This design was run with modified .lib files in place of the original ASAP7 PDK's. Gate delays, capacitances and power were changed (see the excerpt below), so these are not the results of the original ASAP7. The PDK's .lef, .gds and wire RC files are unchanged.

**src/rtl/mmio_console_port.sv**
```systemverilog
// MMIO console responder: register window with TX byte FIFO, status and cycle counter.
// Optional macro CONSOLE_IRQ_EN adds the irq output and the STATUS irq_en bit.
module mmio_console_port #(
   parameter logic [31:0] BASE_ADDR  = 32'h0000_FF00,
   parameter int          FIFO_DEPTH = 8,
   parameter int          PTR_W      = 3
) (
   input  logic        clk,
   input  logic        reset,
   input  logic [31:0] addr,
   input  logic        wr,
   input  logic [31:0] wdata,
   output logic [31:0] rdata,
   output logic        hit,
   output logic        tx_valid,
   output logic [7:0]  tx_data,
   input  logic        tx_ready
`ifdef CONSOLE_IRQ_EN
   ,
   output logic        irq
`endif
);

   localparam logic [7:0]     OFF_TX  = 8'h00;
   localparam logic [7:0]     OFF_ST  = 8'h04;
   localparam logic [7:0]     OFF_CYC = 8'h08;
   localparam logic [PTR_W:0] DEPTH_C = (PTR_W+1)'(FIFO_DEPTH);

   logic [FIFO_DEPTH-1:0][7:0] mem_q, mem_d;
   logic [PTR_W-1:0] rd_ptr_q, rd_ptr_d, wr_ptr_q, wr_ptr_d;
   logic [PTR_W:0]   count_q, count_d;
   logic             ovf_q, ovf_d;
   logic [31:0]      cyc_q, cyc_d;
   logic             phase_q, phase_d;
   logic [31:0]      rdata_q, rdata_d;
   logic             wr_q, wr_d;
   logic [7:0]       off_q, off_d;

   logic [7:0] off;
   logic       acc_wr, fire, fire_tx, fire_st, fire_cyc;
   logic       full, empty, pop, push_ok;
   logic       irq_en;
   logic       unused_bits;

   assign off      = addr[7:0];
   assign hit      = (addr[31:8] == BASE_ADDR[31:8]);
   assign acc_wr   = hit && wr;
   // Held write strobes act once: only the first cycle of a same-offset run fires.
   assign fire     = acc_wr && !(wr_q && (off_q == off));
   assign fire_tx  = fire && (off == OFF_TX);
   assign fire_st  = fire && (off == OFF_ST);
   assign fire_cyc = fire && (off == OFF_CYC);

   assign full     = (count_q == DEPTH_C);
   assign empty    = (count_q == '0);
   assign tx_valid = !empty;
   assign tx_data  = mem_q[rd_ptr_q];
   assign pop      = tx_valid && tx_ready;
   assign push_ok  = fire_tx && (!full || pop);
   assign rdata    = rdata_q;

   assign unused_bits = ^{wdata[31:8], BASE_ADDR[7:0]};

   always_comb begin
      mem_d    = mem_q;
      rd_ptr_d = rd_ptr_q;
      wr_ptr_d = wr_ptr_q;
      count_d  = count_q;
      ovf_d    = ovf_q;
      if (push_ok) begin
         mem_d[wr_ptr_q] = wdata[7:0];
         wr_ptr_d        = wr_ptr_q + 1'b1;
      end
      if (pop) rd_ptr_d = rd_ptr_q + 1'b1;
      case ({push_ok, pop})
         2'b10:   count_d = count_q + 1'b1;
         2'b01:   count_d = count_q - 1'b1;
         default: count_d = count_q;
      endcase
      if (fire_tx && full && !pop) ovf_d = 1'b1;
      else if (fire_st && wdata[2]) ovf_d = 1'b0;
   end

   // Counter advances on every second edge; a load also restarts the phase.
   always_comb begin
      phase_d = !phase_q;
      cyc_d   = phase_q ? cyc_q + 32'd1 : cyc_q;
      if (fire_cyc) begin
         cyc_d   = '0;
         phase_d = 1'b0;
      end
   end

   always_comb begin
      wr_d    = acc_wr;
      off_d   = off;
      rdata_d = rdata_q;
      if (hit && !wr) begin
         case (off)
            OFF_ST:  rdata_d = {16'b0, 8'(count_q), 4'b0, irq_en, ovf_q, full, empty};
            OFF_CYC: rdata_d = cyc_q;
            default: rdata_d = '0;
         endcase
      end
   end

   always_ff @(posedge clk or negedge reset) begin
      if (!reset) begin
         mem_q    <= '0;
         rd_ptr_q <= '0;
         wr_ptr_q <= '0;
         count_q  <= '0;
         ovf_q    <= 1'b0;
         cyc_q    <= '0;
         phase_q  <= 1'b0;
         rdata_q  <= '0;
         wr_q     <= 1'b0;
         off_q    <= '0;
      end else begin
         mem_q    <= mem_d;
         rd_ptr_q <= rd_ptr_d;
         wr_ptr_q <= wr_ptr_d;
         count_q  <= count_d;
         ovf_q    <= ovf_d;
         cyc_q    <= cyc_d;
         phase_q  <= phase_d;
         rdata_q  <= rdata_d;
         wr_q     <= wr_d;
         off_q    <= off_d;
      end
   end

`ifdef CONSOLE_IRQ_EN
   logic irq_en_q, irq_en_d, drained_q, drained_d, irq_q, irq_d;

   assign irq_en = irq_en_q;
   assign irq    = irq_q;

   // irq tracks next-cycle state so it lines up with the FIFO it describes.
   always_comb begin
      irq_en_d  = fire_st ? wdata[3] : irq_en_q;
      drained_d = drained_q;
      if (fire_tx) drained_d = 1'b0;
      else if (pop && !push_ok && (count_q == 1)) drained_d = 1'b1;
      irq_d = irq_en_d && (count_d == '0) && drained_d;
   end

   always_ff @(posedge clk or negedge reset) begin
      if (!reset) begin
         irq_en_q  <= 1'b0;
         drained_q <= 1'b0;
         irq_q     <= 1'b0;
      end else begin
         irq_en_q  <= irq_en_d;
         drained_q <= drained_d;
         irq_q     <= irq_d;
      end
   end
`else
   assign irq_en = 1'b0;
`endif

endmodule

```
**config.mk**
```make
export PLATFORM = asap7
export DESIGN_NAME = mmio_console_port
export DESIGN_NICKNAME = d
export VERILOG_FILES = /design/src/rtl/mmio_console_port.sv
export SDC_FILE = /design/constraint.sdc
export NUM_CORES = 1
export LEC_CHECK = 0
export BC_NLDM_LIB_FILES = /design/modified/asap7sc7p5t_AO_RVT_FF_nldm_211120.lib /design/modified/asap7sc7p5t_INVBUF_RVT_FF_nldm_220122.lib /design/modified/asap7sc7p5t_OA_RVT_FF_nldm_211120.lib /design/modified/asap7sc7p5t_SIMPLE_RVT_FF_nldm_211120.lib /design/modified/asap7sc7p5t_SEQ_RVT_FF_nldm_220123.lib
export BUFFER_PORTS_ARGS = -buffer_cell BUFx2_ASAP7_75t_R
export CORE_ASPECT_RATIO = 1.75
export CORE_UTILIZATION = 35
export CORNER = BC
export CTS_CLUSTER_DIAMETER = 30
export CTS_CLUSTER_SIZE = 16
export DETAILED_ROUTE_END_ITERATION = 10
export PLACE_DENSITY = 0.54
export SLEW_MARGIN = 0
export SYNTH_ARGS = -nofsm -noshare
export SYNTH_HDL_FRONTEND = slang
export SYNTH_SLANG_ARGS = --single-unit
```
**constraint.sdc**
```tcl
# times in ps, capacitances in fF
create_clock -name clk -period 350 [get_ports clk]
set_input_delay 70 -clock clk [delete_from_list [all_inputs] [get_ports clk]]
set_output_delay 70 -clock clk [all_outputs]
set_load 5 [all_outputs]
```
**asap7_excerpts/config.mk**
```make
# Excerpt of asap7/config.mk
# The design's config.mk overrides what is set with ?=.
export DONT_USE_CELLS          = *x1p*_ASAP7* *xp*_ASAP7*
export DONT_USE_CELLS          += SDF* ICG*
export PLACE_DENSITY ?= 0.60
export MIN_ROUTING_LAYER       ?= M2
export MIN_CLK_ROUTING_LAYER   ?= M4
export MAX_ROUTING_LAYER       ?= M7
```
**asap7_excerpts/tech.lef**
```lef
# Excerpt of asap7/lef/asap7_tech_1x_201209.lef
LAYER M2
  TYPE ROUTING ;
  DIRECTION HORIZONTAL ;
  WIDTH 0.018 ;
  PITCH 0.045 0.036 ;
END M2
LAYER M3
  TYPE ROUTING ;
  DIRECTION VERTICAL ;
  PITCH 0.036 ;
  WIDTH 0.018 ;
END M3
LAYER M4
  TYPE ROUTING ;
  DIRECTION HORIZONTAL ;
  PITCH 0.048 ;
  WIDTH 0.024 ;
END M4
LAYER M5
  TYPE ROUTING ;
  DIRECTION VERTICAL ;
  PITCH 0.048 ;
  WIDTH 0.024 ;
END M5
LAYER M6
  TYPE ROUTING ;
  DIRECTION HORIZONTAL ;
  PITCH 0.064 ;
  WIDTH 0.032 ;
END M6
LAYER M7
  TYPE ROUTING ;
  DIRECTION VERTICAL ;
  PITCH 0.064 ;
  WIDTH 0.032 ;
  TYPE ROUTING ;
  DIRECTION VERTICAL ;
END M7
# Excerpt of asap7/lef/asap7sc7p5t_28_R_1x_220121a.lef
SITE asap7sc7p5t
  CLASS CORE ;
  SIZE 0.054 BY 0.270 ;
END asap7sc7p5t
```
**asap7_excerpts/setRC.tcl**
```tcl
# Excerpt of asap7/setRC.tcl
# Resistance in kohm and capacitance in fF, per um of wire. Final timing uses extracted values instead.
set_layer_rc -layer M2 -resistance 4.62311E-02 -capacitance 1.84542E-01
set_layer_rc -layer M3 -resistance 3.63251E-02 -capacitance 1.53955E-01
set_layer_rc -layer M4 -resistance 2.03083E-02 -capacitance 1.89434E-01
set_layer_rc -layer M5 -resistance 1.93005E-02 -capacitance 1.71593E-01
set_layer_rc -layer M6 -resistance 1.18619E-02 -capacitance 1.76146E-01
set_layer_rc -layer M7 -resistance 1.25311E-02 -capacitance 1.47030E-01
set_wire_rc -signal -resistance 3.23151E-02 -capacitance 1.73323E-01
set_wire_rc -clock -resistance 5.13971E-02 -capacitance 1.44549E-01
```
**asap7_excerpts/modified/cells.lib**
```liberty
/* modified .lib: these are not the original PDK's values */
/* Excerpt of the modified library that the flow read. It holds, for a selection of cell families,
   the type with the most total area after synthesis of run 1. It also covers part of the worst
   setup path after layout of run 1. Some of that path's arcs have their delay table, with only the
   index points near the path's slews and loads. Of an arc's conditions, only those that set its
   delay on the path are kept. The other tables are samples, cut to their first index points. All
   files have the units and conditions of the first. Other cells, attributes and tables are omitted.
   */
/* /design/modified/asap7sc7p5t_AO_RVT_FF_nldm_211120.lib (modified) */
library (asap7sc7p5t_AO_RVT_FF_nldm_211120) {
  delay_model : table_lookup;
  capacitive_load_unit (1,ff);
  leakage_power_unit : "1pW";
  time_unit : "1ps";
  voltage_unit : "1V";
  nom_voltage : 0.77;
  lu_table_template (delay_template_7x7_x1) {
    variable_1 : input_net_transition;
    variable_2 : total_output_net_capacitance;
  }
  cell (AOI21x1_ASAP7_75t_R) {
    area : 0.11664;
    leakage_power () {
      value : 210.869;
    }
    pin (Y) {
      direction : output;
      function : "(!A1 * !B) + (!A2 * !B)";
      timing () {
        related_pin : "A1";
        timing_sense : negative_unate;
        timing_type : combinational;
        cell_rise (delay_template_7x7_x1) {
          index_1 ("5, 10");
          index_2 ("0.36, 0.72");
          values ( \
            "4.23738, 4.9731", \
            "4.90493, 5.72283" \
          );
        }
      }
    }
    pin (A1) {
      direction : input;
      capacitance : 0.929842;
    }
    pin (A2) {
      direction : input;
      capacitance : 0.817327;
    }
    pin (B) {
      direction : input;
      capacitance : 0.931215;
    }
  }
}
/* /design/modified/asap7sc7p5t_INVBUF_RVT_FF_nldm_220122.lib (modified) */
library (asap7sc7p5t_INVBUF_RVT_FF_nldm_211120) {
  lu_table_template (delay_template_7x7_x1) {
    variable_1 : input_net_transition;
    variable_2 : total_output_net_capacitance;
  }
  cell (BUFx2_ASAP7_75t_R) {
    area : 0.0729;
    leakage_power () {
      value : 144.384;
    }
    pin (Y) {
      direction : output;
      function : "A";
      timing () {
        related_pin : "A";
        timing_sense : positive_unate;
        timing_type : combinational;
        cell_fall (delay_template_7x7_x1) {
          index_1 ("5, 10, 20");
          index_2 ("1.44, 2.88, 5.76, 11.52");
          values ( \
            "8.70682, 10.1436, 12.6236, 17.136", \
            "9.77145, 11.2093, 13.6703, 18.1813", \
            "11.8031, 13.2466, 15.7094, 20.1929" \
          );
        }
      }
    }
    pin (A) {
      direction : input;
      capacitance : 0.427011;
    }
  }
  cell (INVx1_ASAP7_75t_R) {
    area : 0.04374;
    leakage_power () {
      value : 83.1713;
    }
    pin (Y) {
      direction : output;
      function : "!A";
      timing () {
        related_pin : "A";
        timing_sense : negative_unate;
        timing_type : combinational;
        cell_fall (delay_template_7x7_x1) {
          index_1 ("5, 10, 20, 40");
          index_2 ("11.52, 23.04");
          values ( \
            "24.9523, 47.2667", \
            "26.2548, 48.5658", \
            "28.9257, 51.2701", \
            "34.3618, 56.6763" \
          );
        }
      }
    }
    pin (A) {
      direction : input;
      capacitance : 0.567484;
    }
  }
}
/* /design/modified/asap7sc7p5t_OA_RVT_FF_nldm_211120.lib (modified) */
library (asap7sc7p5t_OA_RVT_FF_nldm_211120) {
  lu_table_template (delay_template_7x7_x1) {
    variable_1 : input_net_transition;
    variable_2 : total_output_net_capacitance;
  }
  power_lut_template (power_template_7x7_x1) {
    variable_1 : input_transition_time;
    variable_2 : total_output_net_capacitance;
  }
  cell (OA211x2_ASAP7_75t_R) {
    area : 0.11664;
    pin (Y) {
      direction : output;
      function : "(A1 * B * C) + (A2 * B * C)";
      timing () {
        related_pin : "C";
        timing_sense : positive_unate;
        timing_type : combinational;
        when : "(A1 * A2 * B)";
        cell_fall (delay_template_7x7_x1) {
          index_1 ("40, 80");
          index_2 ("1.44, 2.88");
          values ( \
            "34.7509, 37.3538", \
            "45.4834, 48.2529" \
          );
        }
      }
    }
    pin (A1) {
      direction : input;
      capacitance : 0.465403;
    }
    pin (A2) {
      direction : input;
      capacitance : 0.49056;
    }
    pin (B) {
      direction : input;
      capacitance : 0.375835;
    }
    pin (C) {
      direction : input;
      capacitance : 0.384644;
    }
  }
  cell (OA21x2_ASAP7_75t_R) {
    area : 0.10206;
    leakage_power () {
      value : 338.604;
    }
    pin (Y) {
      direction : output;
      function : "(A1 * B) + (A2 * B)";
      timing () {
        related_pin : "B";
        timing_sense : positive_unate;
        timing_type : combinational;
        when : "(A1 * A2)";
        cell_fall (delay_template_7x7_x1) {
          index_1 ("5, 10, 20");
          index_2 ("1.44, 2.88");
          values ( \
            "11.0963, 12.9509", \
            "12.5803, 14.412", \
            "15.3015, 17.1664" \
          );
        }
      }
      internal_power () {
        related_pin : "B";
        when : "(!A1 * A2)";
        rise_power (power_template_7x7_x1) {
          index_1 ("5, 10, 20");
          index_2 ("1.44, 2.88");
          values ( \
            "0.364815, 0.381698", \
            "0.354902, 0.370664", \
            "0.346911, 0.35819" \
          );
        }
      }
    }
    pin (A1) {
      direction : input;
      capacitance : 0.531787;
    }
    pin (A2) {
      direction : input;
      capacitance : 0.557701;
    }
    pin (B) {
      direction : input;
      capacitance : 0.547236;
    }
  }
}
/* /design/modified/asap7sc7p5t_SIMPLE_RVT_FF_nldm_211120.lib (modified) */
library (asap7sc7p5t_SIMPLE_RVT_FF_nldm_250407) {
  lu_table_template (delay_template_7x7) {
    variable_1 : input_net_transition;
    variable_2 : total_output_net_capacitance;
  }
  power_lut_template (power_template_7x7) {
    variable_1 : input_transition_time;
    variable_2 : total_output_net_capacitance;
  }
  cell (AND3x1_ASAP7_75t_R) {
    area : 0.08748;
    cell_leakage_power : 90.92;
    leakage_power () {
      value : 90.92;
    }
    pin (Y) {
      direction : output;
      function : "(A * B * C)";
      timing () {
        related_pin : "A";
        timing_sense : positive_unate;
        timing_type : combinational;
        cell_rise (delay_template_7x7) {
          index_1 ("5, 10");
          index_2 ("0.72, 1.44");
          values ( \
            "8.17754, 9.5066", \
            "8.82948, 10.1511" \
          );
        }
      }
    }
    pin (A) {
      direction : input;
      capacitance : 0.601056;
    }
    pin (B) {
      direction : input;
      capacitance : 0.563451;
    }
    pin (C) {
      direction : input;
      capacitance : 0.593784;
    }
  }
  cell (FAx1_ASAP7_75t_R) {
    area : 0.20412;
    cell_leakage_power : 207.965;
    leakage_power () {
      value : 207.965;
    }
    pin (CON) {
      direction : output;
      function : "(!A * !B) + (!A * !CI) + (!B * !CI)";
      timing () {
        related_pin : "A";
        timing_sense : negative_unate;
        timing_type : combinational;
        cell_rise (delay_template_7x7) {
          index_1 ("5, 10, 20");
          index_2 ("0.72, 1.44, 2.88");
          values ( \
            "7.44443, 9.44778, 13.4104", \
            "8.16221, 10.1723, 14.1467", \
            "9.47523, 11.4852, 15.4696" \
          );
        }
      }
    }
    pin (SN) {
      direction : output;
      function : "(A * B * !CI) + (A * !B * CI) + (!A * B * CI) + (!A * !B * !CI)";
    }
    pin (A) {
      direction : input;
      capacitance : 2.12501;
    }
    pin (B) {
      direction : input;
      capacitance : 2.33166;
    }
    pin (CI) {
      direction : input;
      capacitance : 1.71734;
    }
  }
  cell (NAND2x1_ASAP7_75t_R) {
    area : 0.08748;
    cell_leakage_power : 202.273;
    leakage_power () {
      value : 202.273;
    }
    pin (Y) {
      direction : output;
      function : "(!A) + (!B)";
      timing () {
        related_pin : "A";
        timing_sense : negative_unate;
        timing_type : combinational;
        cell_rise (delay_template_7x7) {
          index_1 ("5, 10");
          index_2 ("0.72, 1.44");
          values ( \
            "5.89375, 7.41547", \
            "7.13942, 8.67023" \
          );
        }
      }
      internal_power () {
        related_pin : "B";
        rise_power (power_template_7x7) {
          index_1 ("5, 10, 20");
          index_2 ("0.72, 1.44");
          values ( \
            "0.32374, 0.353953", \
            "0.29527, 0.321483", \
            "0.285205, 0.300886" \
          );
        }
      }
    }
    pin (A) {
      direction : input;
      capacitance : 0.798445;
    }
    pin (B) {
      direction : input;
      capacitance : 0.799607;
    }
  }
  cell (NOR3x1_ASAP7_75t_R) {
    area : 0.16038;
    cell_leakage_power : 72.7301;
    leakage_power () {
      value : 72.7301;
    }
    pin (Y) {
      direction : output;
      function : "(!A * !B * !C)";
      timing () {
        related_pin : "A";
        timing_sense : negative_unate;
        timing_type : combinational;
        cell_rise (delay_template_7x7) {
          index_1 ("5, 10");
          index_2 ("0.72, 1.44, 2.88");
          values ( \
            "4.78084, 6.25178, 9.07959", \
            "5.75182, 7.24247, 10.0782" \
          );
        }
      }
    }
    pin (A) {
      direction : input;
      capacitance : 1.24865;
    }
    pin (B) {
      direction : input;
      capacitance : 1.21495;
    }
    pin (C) {
      direction : input;
      capacitance : 1.18076;
    }
  }
  cell (OR3x1_ASAP7_75t_R) {
    area : 0.08748;
    cell_leakage_power : 163.087;
    leakage_power () {
      value : 163.087;
    }
    pin (Y) {
      direction : output;
      function : "(A) + (B) + (C)";
      timing () {
        related_pin : "B";
        timing_sense : positive_unate;
        timing_type : combinational;
        cell_fall (delay_template_7x7) {
          index_1 ("5, 10");
          index_2 ("0.72, 1.44");
          values ( \
            "17.8717, 20.2567", \
            "18.8556, 21.2343" \
          );
        }
      }
    }
    pin (A) {
      direction : input;
      capacitance : 0.477197;
    }
    pin (B) {
      direction : input;
      capacitance : 0.447627;
    }
    pin (C) {
      direction : input;
      capacitance : 0.471776;
    }
  }
  cell (TIEHIx1_ASAP7_75t_R) {
    area : 0.04374;
    cell_leakage_power : 1.65186;
    leakage_power () {
      value : 1.65186;
    }
    pin (H) {
      direction : output;
      function : "1";
    }
  }
  cell (XNOR2x2_ASAP7_75t_R) {
    area : 0.16038;
    cell_leakage_power : 361.214;
    leakage_power () {
      value : 361.214;
    }
    pin (Y) {
      direction : output;
      function : "(A * B) + (!A * !B)";
      timing () {
        related_pin : "A";
        timing_sense : non_unate;
        timing_type : combinational;
        cell_rise (delay_template_7x7) {
          index_1 ("5, 10");
          index_2 ("1.44, 2.88");
          values ( \
            "10.7824, 11.9614", \
            "11.3832, 12.565" \
          );
        }
      }
    }
    pin (A) {
      direction : input;
      capacitance : 0.76839;
    }
    pin (B) {
      direction : input;
      capacitance : 0.720181;
    }
  }
}
/* /design/modified/asap7sc7p5t_SEQ_RVT_FF_nldm_220123.lib (modified) */
library (asap7sc7p5t_SEQ_RVT_FF_nldm_220123) {
  lu_table_template (delay_template_7x7) {
    variable_1 : input_net_transition;
    variable_2 : total_output_net_capacitance;
  }
  power_lut_template (passive_power_template_7x1) {
    variable_1 : input_transition_time;
  }
  cell (DFFASRHQNx1_ASAP7_75t_R) {
    area : 0.37908;
    leakage_power () {
      value : 404.223;
    }
    pin (QN) {
      direction : output;
      function : "IQN";
      timing () {
        related_pin : "CLK";
        timing_sense : non_unate;
        timing_type : rising_edge;
        cell_rise (delay_template_7x7) {
          index_1 ("5, 10");
          index_2 ("0.72, 1.44");
          values ( \
            "34.3578, 37.6425", \
            "35.7669, 39.0609" \
          );
        }
      }
    }
    pin (CLK) {
      direction : input;
      capacitance : 0.518247;
      internal_power () {
        when : "(!D * !RESETN * !SETN * !QN)";
        rise_power (passive_power_template_7x1) {
          index_1 ("5, 10, 20");
          values ( \
            "0.60879, 0.599981, 0.591449" \
          );
        }
      }
    }
    pin (D) {
      direction : input;
      capacitance : 0.642132;
    }
    pin (RESETN) {
      direction : input;
      capacitance : 0.826996;
    }
    pin (SETN) {
      direction : input;
      capacitance : 1.19939;
    }
    ff (IQN,IQNN) {
      clear : "!SETN";
      clocked_on : "CLK";
      next_state : "!D";
      preset : "!RESETN";
    }
  }
}
```
(results with the modified .lib)
== After elaboration in Yosys (flattened, before gate mapping) ==
Cells that the tools add are included.

* Register bits: 149

* Reductions and logical operators: 25
* Equality and inequality tests: 7
* Mux-type cells: 12
* Order comparisons: 3
* Add/sub/neg operators: 5

{| class="wikitable"
|+ Operator list
! kind !! count
|-
| bitwise mux 64 bit || 1
|-
| two-way mux 32 bit || 2
|-
| case mux 32 bit (2 select lines) || 1
|-
| adder 32 x 1 -> 32 bit, second input constant || 1
|-
| binary-select mux 8 bit (select 3 bit) || 1
|-
| demux 8 bit (select 3 bit) || 1
|-
| == test 24 x 8 -> 1 bit, second input constant || 1
|-
| two-way mux 8 bit || 2
|-
| logical AND 1 bit || 13
|-
| == test 8 x 3 -> 1 bit, second input constant || 1
|-
| == test 8 x 4 -> 1 bit, second input constant || 1
|-
| == test 8 bit || 1
|-
| logical NOT 8 bit || 1
|-
| < comparator 3 x 4 -> 1 bit, second input constant || 2
|-
| case mux 4 bit (2 select lines) || 1
|-
| adder 3 x 1 -> 3 bit, second input constant || 2
|-
| logical NOT 1 bit || 6
|-
| nonzero test 2 bit || 3
|-
| adder 4 x 1 -> 4 bit, second input constant || 1
|-
| == test 4 bit, second input constant || 1
|-
| logical NOT 4 bit || 1
|-
| subtractor 4 x 1 -> 4 bit, second input constant || 1
|-
| >= comparator 3 x 1 -> 1 bit, second input constant || 1
|-
| two-way mux 1 bit || 3
|-
| 3 further kinds || 3
|}

== Depth between registers and ports, before layout ==
Gate-level depths: netlist of run 1.

* Depth in word-level cells: 8
* Depth in mapped cells: 11

== Worst setup path before layout of run 1 ==
OpenSTA, ideal clock, no wires.

* Path type: input-to-reg
* From: in addr[16]
* To: reg count_q[2]
* Path slack: 91.1 ps
* Required time: 336.6 ps
* Library setup time: 13.4 ps
* Arrival: 245.5 ps
* Stages: 11
* Cell sequence: OR4x1 -> OR5x1 -> OR5x1 -> BUFx3 -> BUFx6f -> NOR3x1 -> NOR2x1 -> FAx1 -> OR5x1 -> OA21x2 -> XOR2x2

* Longest elaborated chain between the ends: 7
* Elaborated cells between the ends (all ways): 9
* Those cells by class: 3 x eq/ne; 1 x mux; 5 x reduce/logical

{| class="wikitable"
|+ Ends and longest elaborated chain
! element !! RTL line !! text
|-
| from (decl) || 10 || <nowiki>input logic [31:0] addr,</nowiki>
|-
| == test 24 x 8 -> 1 bit * || 46 || <nowiki>assign hit = (addr[31:8] == BASE_ADDR[31:8]);</nowiki>
|-
| logical AND 1 bit * || 47 || <nowiki>assign acc_wr = hit && wr;</nowiki>
|-
| logical AND 1 bit * || 49 || <nowiki>assign fire = acc_wr && !(wr_q && (off_q == off));</nowiki>
|-
| logical AND 1 bit * || 50 || <nowiki>assign fire_tx = fire && (off == OFF_TX);</nowiki>
|-
| logical AND 1 bit * || 59 || <nowiki>assign push_ok = fire_tx && (!full || pop);</nowiki>
|-
| == test 2 x 1 -> 1 bit / == test 2 bit (equally long branches) || 75 || <nowiki>case ({push_ok, pop})</nowiki>
|-
| case mux 4 bit (2 select lines) / nonzero test 2 bit (equally long branches) || - ||
|-
| to (signal assigned) || 123 || <nowiki>count_q <= count_d;</nowiki>
|-
| to (decl) || 31 || <nowiki>logic [PTR_W:0] count_q, count_d;</nowiki>
|}

Every way passes the cells marked *; elsewhere a longest branch is shown, timed or not.
A chain may end at the register's enable or synchronous reset.

== Final worst setup path of run 1 ==
* From: reg rd_ptr_q[1]
* To: out tx_data[1]

* Longest elaborated chain between the ends: 2

{| class="wikitable"
|+ Ends and longest elaborated chain
! element !! RTL line !! text
|-
| from (decl) || 30 || <nowiki>logic [PTR_W-1:0] rd_ptr_q, rd_ptr_d, wr_ptr_q, wr_ptr_d;</nowiki>
|-
| from (signal assigned) || 121 || <nowiki>rd_ptr_q <= rd_ptr_d;</nowiki>
|-
| binary-select mux 8 bit (select 3 bit) || 57 || <nowiki>assign tx_data = mem_q[rd_ptr_q];</nowiki>
|-
| two-way mux 8 bit (implied by the code) || 57 ||
|-
| to (decl) || 16 || <nowiki>output logic [7:0] tx_data,</nowiki>
|}

No other way between the ends. The select of a mux whose other input is x is not followed.

== The excerpt's cells in the synthesized netlist of run 1 ==
{| class="wikitable"
|+ Cells by type
! cell !! count !! area (um2)
|-
| DFFASRHQNx1 || 149 || 56.483
|-
| NAND2x1 || 104 || 9.098
|-
| OA21x2 || 74 || 7.552
|-
| OR3x1 || 58 || 5.074
|-
| OA211x2 || 34 || 3.966
|-
| INVx1 || 80 || 3.499
|-
| BUFx2 || 46 || 3.353
|-
| XNOR2x2 || 13 || 2.085
|-
| AND3x1 || 21 || 1.837
|-
| AOI21x1 || 9 || 1.050
|-
| NOR3x1 || 3 || 0.481
|-
| FAx1 || 1 || 0.204
|-
| TIEHIx1 || 1 || 0.044
|-
| other types (12) || 157 || 16.898
|-
| all cells || 750 || 111.624
|}

== Worst setup path after layout of run 1, arc by arc ==
With extracted wires. A load is pins plus wire; the timer also models wire resistance, so a delay can differ from the table's value at that load.

* Path type: reg-to-output
* Launch clock arrival: 32.6 ps

{| class="wikitable"
|+ Arcs
! cell !! pins !! transitions !! input wire delay (ps) !! input transition (ps) !! fanout !! load capacitance (fF) !! cell delay (ps) !! output arrival (ps)
|-
| DFFASRHQNx1 || CLK -> QN || rise -> rise || 0.0 || 6.0 || 2 || 1.22 || 36.9 || 69.5
|-
| INVx1 || A -> Y || rise -> fall || 0.1 || 15.5 || 15 || 16.95 || 36.2 || 105.8
|-
| OA211x2 || C -> Y || fall -> fall || 3.9 || 78.4 || 1 || 0.53 || 43.3 || 153.0
|-
| OR3x1 || B -> Y || fall -> fall || 0.0 || 9.5 || 1 || 1.01 || 19.7 || 172.7
|-
| OA21x2 || B -> Y || fall -> fall || 0.1 || 10.1 || 1 || 0.61 || 11.5 || 184.4
|-
| BUFx2 || A -> Y || fall -> fall || 0.1 || 6.2 || 1 || 5.15 || 12.1 || 196.5
|}

* Arrival: 196.9 ps
* Required time: 280.0 ps
* Path slack: 83.1 ps

(results with the modified .lib)
==> results of run 1 <==
==> per-stage QoR <==
step	util	std cells	power, mW	setup slack (ps)
floorplan	-	898	1.44	91.1
detailed placement	0.400	1118	1.53	57.6
finish	0.422	1149	2.39	83.1
global route	0.422	1149	2.44	75.7
global placement	0.400	1118	1.53	58.6
CTS	0.422	1149	2.40	82.8
==> area by class of cell <==
cell class,instances,area [sq um]
Clock buffer,22,6.12
Clock inverter,9,0.787
Fill cell,1592,182
Inverter,80,3.50
Multi-Input combinational cell,462,46.9
Sequential cell,149,56.5
Tap cell,174,5.07
Tie cell,149,6.52
Timing Repair Buffer,104,7.98
==> cells in the final DEF (no fill, tap or decap) <==
cell type	instances
NOR2x1	5
BUFx12	2
OR5x1	15
AND3x1	21
AND4x1	1
INVx1	80
INVx5	4
INVx3	4
INVx4	1
BUFx6f	2
AO21x1	11
FAx1	1
OR3x1	58
TIEHIx1	149
NAND2x1	104
AO21x2	1
AND2x2	13
XOR2x2	11
OR4x1	20
BUFx8	1
BUFx16f	16
BUFx5	3
OR2x2	23
DFFASRHQNx1	149
NOR3x1	3
OAI21x1	45
OA21x2	74
XNOR2x2	13
OA211x2	34
AOI21x1	9
BUFx3	17
BUFx2	85
==> synthesized netlist by cell type <==
library cell / instances / share of area
OR4x1: 20 / 0.018
NAND2x1: 104 / 0.082
OR3x1: 58 / 0.045
FAx1: 1 / 0.0018
AND3x1: 21 / 0.016
INVx1: 80 / 0.031
TIEHIx1: 1 / 0.00039
XNOR2x2: 13 / 0.019
BUFx6f: 5 / 0.0065
OAI21x1: 45 / 0.047
AOI21x1: 9 / 0.0094
BUFx2: 46 / 0.030
AO21x1: 11 / 0.0086
NOR2x1: 5 / 0.0039
AND4x1: 1 / 0.00091
OA21x2: 74 / 0.068
AO21x2: 1 / 0.00091
BUFx3: 7 / 0.0055
XOR2x2: 11 / 0.016
OR5x1: 15 / 0.016
AND2x2: 13 / 0.010
OA211x2: 34 / 0.036
DFFASRHQNx1: 149 / 0.51
OR2x2: 23 / 0.018
NOR3x1: 3 / 0.0043
==> flip-flops by register name, indices dropped and copies added (netlist names), 3 cells and up <==
register / cells
cyc_q: 32
mem_q: 64
off_q: 8
count_q: 4
wr_ptr_q: 3
rdata: 32
rd_ptr_q: 3
==> kinds of logic after synthesis <==
group	count (synthesis)	share of synthesized area
and+or+nand+nor	263	0.215
AOI/OAI and AO/OA	174	0.169
buffers and inverters	138	0.0734
other	1	0.000392
adders and majority gates	1	0.00183
xor gates and xnor gates	24	0.0345
DFF	149	0.506
==> critical path: cells and delay by family (launching register included) <==
| family | cells | cell delay [ps] |
|---|---|---|
| DFF | 1 | 37 |
| buffers and inverters | 2 | 48 |
| and+or+nand+nor | 1 | 20 |
| AOI/OAI and AO/OA | 2 | 55 |
==> per-layer routing <==
layer,vias up,GRT usage
M3,258,0.162
M4,54,0.0209
M6,0,0
M1,2773,-
M2,4207,0.138
M7,-,0
M5,0,0.0261
==> where the power goes <==
group          switching (mW)  internal [mW]  leakage, nW  total (mW)
Clock                   0.273          0.597         11.7       0.869
Combinational           0.239          0.293          126       0.532
Sequential             0.0183          0.968         38.5       0.986
Total                   0.530           1.86          176        2.39
==> worst paths after layout <==
kind                                              end  cells after the start  slack (ps)               startpoint
worst max register to register  cyc_q[21]$_DFFE_PN0P_                      6         105        phase_q$_DFF_PN0_
min in group asynchronous       mem_q[35]$_DFFE_PN0P_                      1          54                    reset
worst min-delay path             rdata[0]$_DFFE_PN0P_                      1          33     rdata[0]$_DFFE_PN0P_
max in group asynchronous       cyc_q[21]$_DFFE_PN0P_                      2         218                    reset
worst max-delay path                       tx_data[1]                      5          83  rd_ptr_q[1]$_DFFE_PN0P_
worst min register to register   rdata[0]$_DFFE_PN0P_                      1          33     rdata[0]$_DFFE_PN0P_
==> run metrics, run 1 <==
outcome=finished, final reports clean; Avg Inst Size Synth=0.149 sq um; TritonCTS buffer count=17; crit path launch type=flop; max cap viols=0; share of layout cells above drive strength 1=0.312; Final Hold Fails=0; sequential fraction of the synthesis area=0.506; CTS tree=done; Die Wd=15.5 um; DR pass1 iterations=4; Synth Register Bits=149; hold crit path type=reg -> reg; postcts setup bufs=0; Distinct cells, synth=25; Die Height=25.6 um; CP peak stage delay=43 ps; power density over cell area=17,900 mW/mm^2; pins over their slew limit=0; dpl hpwl=1570 um; total negative slack=0 ps; Worst EP arrival=197 ps; worst rel slew slack=0.553; Max FO, Critical Path=15; CTS-repair resized insts=0; row count=87; Final min period=267 ps; nets@finish=1,032; via/cell ratio=6.35; first-pass GRT wire length=3590 um; Final Cell Area=133 sq um; Routed Antenna Nets=0; worst path cell trace=INVx1 > OA211x2 > OR3x1 > OA21x2 > BUFx2; clock latency on the worst-skew pair=34 ps; slowest CP cell=OA211x2; GRT overflow=0; vias in the first global route=6,951; critical path endpoint category=primary output; period utilization=0.763; synthesized netlist cell count=750; Pleak=176 nW; # hold bufs at CTS=0; total track usage=0.0717; starting density of the core=0.353; number of remaining DRC errors=0; unrepaired setup endpoints after global routing=no; Area Overhead vs Synth=19.5%; Worst Path Required=280 ps; clock buffer depth=2; max layer used=M5; initial DRC count=97; # IOs=110; CTS root buffer=BUFx8; wl on M2=807 um; RD Place Congestion=0.549; Placed Instance Area=126 sq um; yosys warns=1; vias=7,292; die area=397 sq um; Sink Count=149; WS Path Type=reg -> out; routed wl M3=1260 um; worst vdd ir=5590 uV; M4 wire length=133 um; ANT cells=0; CTS H-tree depth=4; Clock transition at path regs=6 ps; # setup viols final=0; Least-Margin Pin Slew=143 ps; Cell Area, Synth=112 sq um; Setup Skew=3.08 ps; Core Box Area=316 sq um; count of buffers from port buffering=85; WHS=32.7 ps; wire length per cell=1.97 um; largest net degree at the start of global routing=56; routed wire length=2270 um; f_max=3.75 GHz
Power figures use the tool's default switching activity.
==> run 2, diff against run 1 <==
--- a/config.mk
+++ b/config.mk
@@ -5,6 +5,7 @@
 export SDC_FILE = /design/constraint.sdc
 export NUM_CORES = 1
 export LEC_CHECK = 0
+export ABC_AREA = 1
 export BC_NLDM_LIB_FILES = /design/modified/asap7sc7p5t_AO_RVT_FF_nldm_211120.lib /design/modified/asap7sc7p5t_INVBUF_RVT_FF_nldm_220122.lib /design/modified/asap7sc7p5t_OA_RVT_FF_nldm_211120.lib /design/modified/asap7sc7p5t_SIMPLE_RVT_FF_nldm_211120.lib /design/modified/asap7sc7p5t_SEQ_RVT_FF_nldm_220123.lib
 export BUFFER_PORTS_ARGS = -buffer_cell BUFx2_ASAP7_75t_R
 export CORE_ASPECT_RATIO = 1.75
@@ -13,7 +14,7 @@
 export CTS_CLUSTER_DIAMETER = 30
 export CTS_CLUSTER_SIZE = 16
 export DETAILED_ROUTE_END_ITERATION = 10
-export PLACE_DENSITY = 0.54
+export PLACE_DENSITY = 0.55
 export SLEW_MARGIN = 0
 export SYNTH_ARGS = -nofsm -noshare
 export SYNTH_HDL_FRONTEND = slang
==> constraint.sdc (replaced) <==
# times in ps, capacitances in fF
create_clock -name clk -period 230 [get_ports clk]
set_input_delay 46 -clock clk [delete_from_list [all_inputs] [get_ports clk]]
set_output_delay 46 -clock clk [all_outputs]
set_load 5 [all_outputs]
(results with the modified .lib)
==> run 2 against run 1 <==
Power up 46%. Clock power increased by 46%. Synthesized cell count increased by 7.2%. Wire length rose by 7.7%. Largest power group unchanged. Highest routed layer unchanged.
==> run metrics, run 2 <==
outcome=finished, final reports clean (unchanged); Final Cell Area=139 sq um (was 133 sq um); Worst EP arrival=173 ps (was 197 ps); CP Buf/Inv Count=2 (unchanged); final cell count without fillers=1,228 (was 1,149); Top FF cell, synth=DFFASRHQNx1 (unchanged); power density over cell area=25,100 mW/mm^2 (was 17,900 mW/mm^2); CTS-repair resized insts=0 (unchanged); CTS H-tree depth=4 (unchanged); count of buffers from port buffering=85 (unchanged); WS Path Type=reg -> out (unchanged); CP peak stage delay=45 ps (was 43 ps); Final Power=3.50 mW (was 2.39 mW); Final Hold Fails=0 (unchanged); WHS=9.30 ps (was 32.7 ps); CP Depth=6 (was 5); row count=89 (was 87); sequential fraction of the synthesis area=0.486 (was 0.506); Routed Antenna Nets=0 (unchanged); Net Switching=0.867 mW (was 0.530 mW); largest net degree at the start of global routing=41 (was 56); number of remaining DRC errors=0 (unchanged); Cell Area, Synth=116 sq um (was 112 sq um); DR pass1 iterations=3 (was 4); ANT cells=0 (unchanged); CTS tree=done (unchanged); initial DRC count=140 (was 97); postcts setup bufs=0 (unchanged); Placed Instance Area=132 sq um (was 126 sq um); worst path cell trace=NOR2x1 > INVx2 > OA21x2 > OA211x2 > AOI21x1 > BUFx2 (was INVx1 > OA211x2 > OR3x1 > OA21x2 > BUFx2); post-synth top area cell=DFFASRHQNx1 (unchanged); top-area cell type share of the netlist area=0.486 (was 0.506); via/cell ratio=6.35 (about the same); worst vdd ir=7620 uV (was 5590 uV); CTS root buffer=BUFx8 (unchanged); max cap viols=0 (unchanged); crit path launch type=flop (unchanged); Avg Inst Size Synth=0.145 sq um (was 0.149 sq um); placed insts=1,196 (was 1,118); clock latency on the worst-skew pair=35 ps (was 34 ps); vias=7,803 (was 7,292); # setup viols final=0 (unchanged); # hold bufs at CTS=0 (unchanged); worst rel slew slack=0.681 (was 0.553); Max FO, Critical Path=9 (was 15); routed wire length=2440 um (was 2270 um); dpl hpwl=1890 um (was 1570 um); Distinct cells, synth=40 (was 25); total track usage=0.0746 (was 0.0717); critical path endpoint category=primary output (unchanged); share of layout cells above drive strength 1=0.213 (was 0.312); Sink Count=149 (unchanged); vias in the first global route=7,396 (was 6,951); Clock Power Share=0.363 (was 0.364); highest-count cells in the layout ignoring fill and taps=DFFASRHQNx1 (149), TIEHIx1 (149), INVx1 (130) (was DFFASRHQNx1 (149), TIEHIx1 (149), NAND2x1 (104)); part of the power in registers=0.395 (was 0.413); Worst Path Required=184 ps (was 280 ps); wire length per cell=1.99 um (was 1.97 um); Area Overhead vs Synth=19.6% (was 19.5%); internal power=2.63 mW (was 1.86 mW); nets@finish=1,106 (was 1,032); die area=412 sq um (was 397 sq um); slowest CP cell=DFFASRHQNx1 (was OA211x2); Die Wd=15.8 um (was 15.5 um); f_max=4.56 GHz; yosys warns=1 (unchanged); synthesized netlist cell count=804 (was 750); Pleak=155 nW (was 176 nW); pins over their slew limit=0 (unchanged); Setup Skew=3.48 ps (was 3.08 ps); total negative slack=0 ps (unchanged); Final min period=219 ps; TritonCTS buffer count=17 (unchanged); Crit path max-delay family=flip-flops (was compound AO/OA/AOI/OAI gates); # IOs=110 (unchanged); RD Place Congestion=0.552 (was 0.549); Least-Margin Pin Slew=102 ps (was 143 ps); starting density of the core=0.353 (about the same); commonest cells in the netlist=DFFASRHQNx1 (149), INVx1 (130), AO21x1 (67) (was DFFASRHQNx1 (149), NAND2x1 (104), INVx1 (80)); Post-synth ARST share=1.00 (unchanged); unrepaired setup endpoints after global routing=no (unchanged); register bank with the most flops=mem_q (unchanged); hold crit path type=in -> reg (was reg -> reg); Die Height=26.1 um (was 25.6 um); GRT overflow=0 (unchanged); cell with the most instances after synthesis=DFFASRHQNx1 (unchanged); clock buffer depth=2 (unchanged); ranking of synthesized cells by area=DFFASRHQNx1 (49%), AOI21x1 (6.3%), AND4x1 (5.4%) (was DFFASRHQNx1 (51%), NAND2x1 (8.2%), OA21x2 (6.8%)); Clock transition at path regs=7 ps (was 6 ps); Largest register FFs=64 (unchanged); Worst Hold Depth=1 (unchanged); Comb power frac=0.242 (was 0.223); Synth Register Bits=149 (unchanged); Core Box Area=330 sq um (was 316 sq um); period utilization=0.953; first-pass GRT wire length=3860 um (was 3590 um); Net Sw Frac=0.248 (was 0.222); worst r2r path cells=10 (was 6)
## run 2: kinds of logic (layout without fill, tap and decap cells)
family          count (synthesis)  after routing  synth area share
simple gates                  264            264             0.218
fa+ha+maj                       1              1           0.00175
xor+xnor                       19             19            0.0262
compound gates                200            200             0.188
buf+inv                       170            268            0.0802
other cells                     1            149          0.000376
flops                         149            149             0.486
## run 2: stage by stage
stage               setup WS, ps  utilization
detailed placement          46.0        0.402
floorplan                   56.8            -
global route                3.85        0.422
CTS                         9.35        0.422
finish                      10.8        0.422
global placement            45.3        0.402
## run 2: final timing paths
| path | from | to | slack [ps] |
|---|---|---|---|
| max in group asynchronous | reset | count_q[0]$_DFFE_PN0P_ | 153 |
| setup / recovery | rd_ptr_q[1]$_DFFE_PN0P_ | tx_data[7] | 11 |
| min in group asynchronous | reset | mem_q[28]$_DFFE_PN0P_ | 19 |
| hold / removal | addr[7] | off_q[7]$_DFF_PN0_ | 9 |
| hold reg to reg | mem_q[36]$_DFFE_PN0P_ | mem_q[36]$_DFFE_PN0P_ | 32 |
| setup reg to reg | count_q[0]$_DFFE_PN0P_ | count_q[2]$_DFFE_PN0P_ | 68 |
## run 2: power by group through the flow
stage | Clock, mW | Sequential [mW] | Combinational [mW]
final | 1.27 | 1.38 | 0.845
after global routing | 1.32 | 1.38 | 0.881
after CTS | 1.28 | 1.38 | 0.850
after detailed placement | 0 | 1.40 | 0.849
after global placement | 0 | 1.40 | 0.847
after floorplan | 0 | 1.39 | 0.669
## run 2: cell type report
class	instances	area, sq um
multi-input combinational	484	50.5
tap	178	5.19
fill	1722	191
sequential	149	56.5
tie	149	6.52
inverter	135	5.99
clock buffer	18	5.42
timing repair buffer	101	7.77
clock inverter	14	1.25
## run 2: routing by layer
layer	routed length, um	track usage	share of wire
M2	844	0.143	0.35
M3	1380	0.172	0.57
M4	152	0.0231	0.062
M5	59	0.0229	0.024
M6	0	0	0
M7	0	0	0
## run 2: worst register-to-register path, delay by kind of cell (launching register included)
| family | cells | stage delay, ps |
|---|---|---|
| AND/OR/NAND/NOR | 5 | 57 |
| adder cells (fa/ha/maj) | 1 | 10 |
| flip-flops | 1 | 42 |
| buffers and inverters | 2 | 24 |
| XOR/XNOR | 1 | 12 |
| AO/OA/AOI/OAI | 1 | 5 |
==> run 3, diff against run 2 <==
--- a/config.mk
+++ b/config.mk
@@ -12,9 +12,10 @@
 export CORE_UTILIZATION = 35
 export CORNER = BC
 export CTS_CLUSTER_DIAMETER = 30
-export CTS_CLUSTER_SIZE = 16
+export CTS_CLUSTER_SIZE = 25
 export DETAILED_ROUTE_END_ITERATION = 10
 export PLACE_DENSITY = 0.55
+export REMOVE_ABC_BUFFERS = 1
 export SLEW_MARGIN = 0
 export SYNTH_ARGS = -nofsm -noshare
 export SYNTH_HDL_FRONTEND = slang
(results with the modified .lib)
==> run 3 against run 2 <==
Global-route usage increased by 0.56 points. Largest power group unchanged. Critical path type unchanged. Non-clock buffer count rose by 3. First-iteration DRC count grew 21%. Maximum frequency barely moved. Utilization grew 0.13 points. Highest routed layer unchanged. Wire length is 6.5% higher. Die area did not move. Clock-buffer cell count grew 1.
==> run metrics, run 3 (synthesized netlist as in run 2, its figures left out) <==
number of remaining DRC errors=0 (unchanged); total track usage=0.0802 (was 0.0746); # hold bufs at CTS=0 (unchanged); # setup viols final=0 (unchanged); routed wire length=2600 um (was 2440 um); # IOs=110 (unchanged); unrepaired setup endpoints after global routing=no (unchanged); area of the multi-input gates=50.5 sq um (unchanged); worst vdd ir=6440 uV (was 7620 uV); row count=89 (unchanged); max cap viols=0 (unchanged); Worst EP arrival=173 ps (about the same); Area Overhead vs Synth=19.9% (was 19.6%); share of layout cells above drive strength 1=0.216 (was 0.213); placed insts=1,199 (was 1,196); outcome=finished, final reports clean (unchanged); largest net degree at the start of global routing=35 (was 41); Clock transition at path regs=8 ps (was 7 ps); TritonCTS buffer count=17 (unchanged); crit path launch type=flop (unchanged); power density over cell area=25,500 mW/mm^2 (was 25,100 mW/mm^2); final cell count without fillers=1,230 (was 1,228); Largest register FFs=64 (unchanged); count of buffers from port buffering=85 (unchanged); critical path endpoint category=primary output (unchanged); dpl hpwl=1940 um (was 1890 um); # fillers=1,687 (was 1,722); Max FO, Critical Path=9 (unchanged); Worst Path Required=184 ps (about the same); highest-count cells in the layout ignoring fill and taps=DFFASRHQNx1 (149), TIEHIx1 (149), INVx1 (129) (was DFFASRHQNx1 (149), TIEHIx1 (149), INVx1 (130)); Sink Count=149 (unchanged); vias=7,877 (was 7,803); Final min period=219 ps (about the same); worst rel slew slack=0.703 (was 0.681); Least-Margin Pin Slew=94.9 ps (was 102 ps); starting density of the core=0.353 (unchanged); nets@finish=1,109 (was 1,106); Setup Skew=4.56 ps (was 3.48 ps); wire length per cell=2.11 um (was 1.99 um); RD Place Congestion=0.557 (was 0.552); ANT cells=0 (unchanged); initial DRC count=169 (was 140); R2R Setup Slk=68 ps (about the same); DR pass1 iterations=4 (was 3); total negative slack=0 ps (unchanged); WS Path Type=reg -> out (unchanged); worst path cell trace=BUFx3 > NOR2x1 > INVx2 > OA21x2 > OA211x2 > AOI21x1 > BUFx2 (was NOR2x1 > INVx2 > OA21x2 > OA211x2 > AOI21x1 > BUFx2); Final Hold Fails=0 (unchanged); first-pass GRT wire length=4140 um (was 3860 um); period utilization=0.954 (was 0.953); slowest CP cell=DFFASRHQNx1 (unchanged); clock latency on the worst-skew pair=35 ps (about the same); pins over their slew limit=0 (unchanged); CP peak stage delay=44 ps (was 45 ps); Die Height=26.1 um (unchanged); Core Box Area=330 sq um (unchanged); worst r2r path cells=7 (was 10); GRT overflow=0 (unchanged); die area=412 sq um (unchanged); Worst Hold Depth=1 (unchanged); CTS root buffer=BUFx8 (unchanged); storage element area=56.5 sq um (unchanged); CTS tree=done (unchanged); Die Wd=15.8 um (unchanged); hold crit path type=in -> reg (unchanged); register bank with the most flops=mem_q (unchanged); CTS H-tree depth=4 (unchanged); Pleak=156 nW (was 155 nW); vias in the first global route=7,680 (was 7,396); clock buffer depth=2 (unchanged); f_max=4.56 GHz (about the same); via/cell ratio=6.40 (was 6.35); Routed Antenna Nets=0 (unchanged)
run 3: path summary, 6_finish.rpt:
check | startpoint | to
setup / recovery | rd_ptr_q[0]$_DFFE_PN0P_ | tx_data[5]
hold / removal | addr[0] | off_q[0]$_DFF_PN0_
setup reg to reg | count_q[0]$_DFFE_PN0P_ | mem_q[50]$_DFFE_PN0P_
hold reg to reg | mem_q[2]$_DFFE_PN0P_ | mem_q[2]$_DFFE_PN0P_
max in group asynchronous | reset | mem_q[21]$_DFFE_PN0P_
min in group asynchronous | reset | rdata[17]$_DFFE_PN0P_
run 3: layout make-up:
| class | count | share of cell area |
|---|---|---|
| clock inverter | 12 | 0.00836 |
| timing repair buffer | 104 | 0.0576 |
| tie | 149 | 0.0467 |
| inverter | 135 | 0.0431 |
| sequential | 149 | 0.405 |
| multi-input combinational | 484 | 0.362 |
| tap | 178 | 0.0372 |
| clock buffer | 19 | 0.0405 |
run 3: routing by layer:
metal / vias to the layer above / track usage / routed length [um] / share of wire
M7: - / 0 / 0 / 0
M6: 0 / 0 / 0 / 0
M5: 0 / 0.0219 / 61 / 0.023
M4: 51 / 0.0259 / 163 / 0.063
M3: 276 / 0.186 / 1480 / 0.57
M2: 4538 / 0.154 / 889 / 0.34
M1: 3012 / - / - / -
run 3: where the power goes:
group	leakage (nW)	total [mW]	internal, mW	switching (mW)
registers	36.4	1.38	1.36	0.0203
logic	108	0.866	0.448	0.418
clock network	11.8	1.31	0.861	0.445
total	156	3.56	2.67	0.883
run 3: through the flow:
stage               area, sq um  utilization  hold slack, ps  setup WS, ps  total power, mW
detailed placement          133        0.403            31.9          41.2             2.27
floorplan                   119            -            30.3          19.0             2.04
global route                140        0.423            5.88          4.02             3.63
CTS                         140        0.423            6.54          2.83             3.58
finish                      140        0.423            8.86          10.7             3.56
global placement            133        0.403            31.4          40.3             2.27
run 3: what timing repair did:
item	4_1_cts	5_1_grt
setup buffers	0	0
gates resized for setup	0	1
setup endpoints to repair	0	3
run 3: critical path: cells and delay by family (launching register included):
kind	cells	cell delay [ps]
AOI/OAI and AO/OA	3	46
DFF	1	44
buffers and inverters	3	38
and+or+nand+nor	1	8
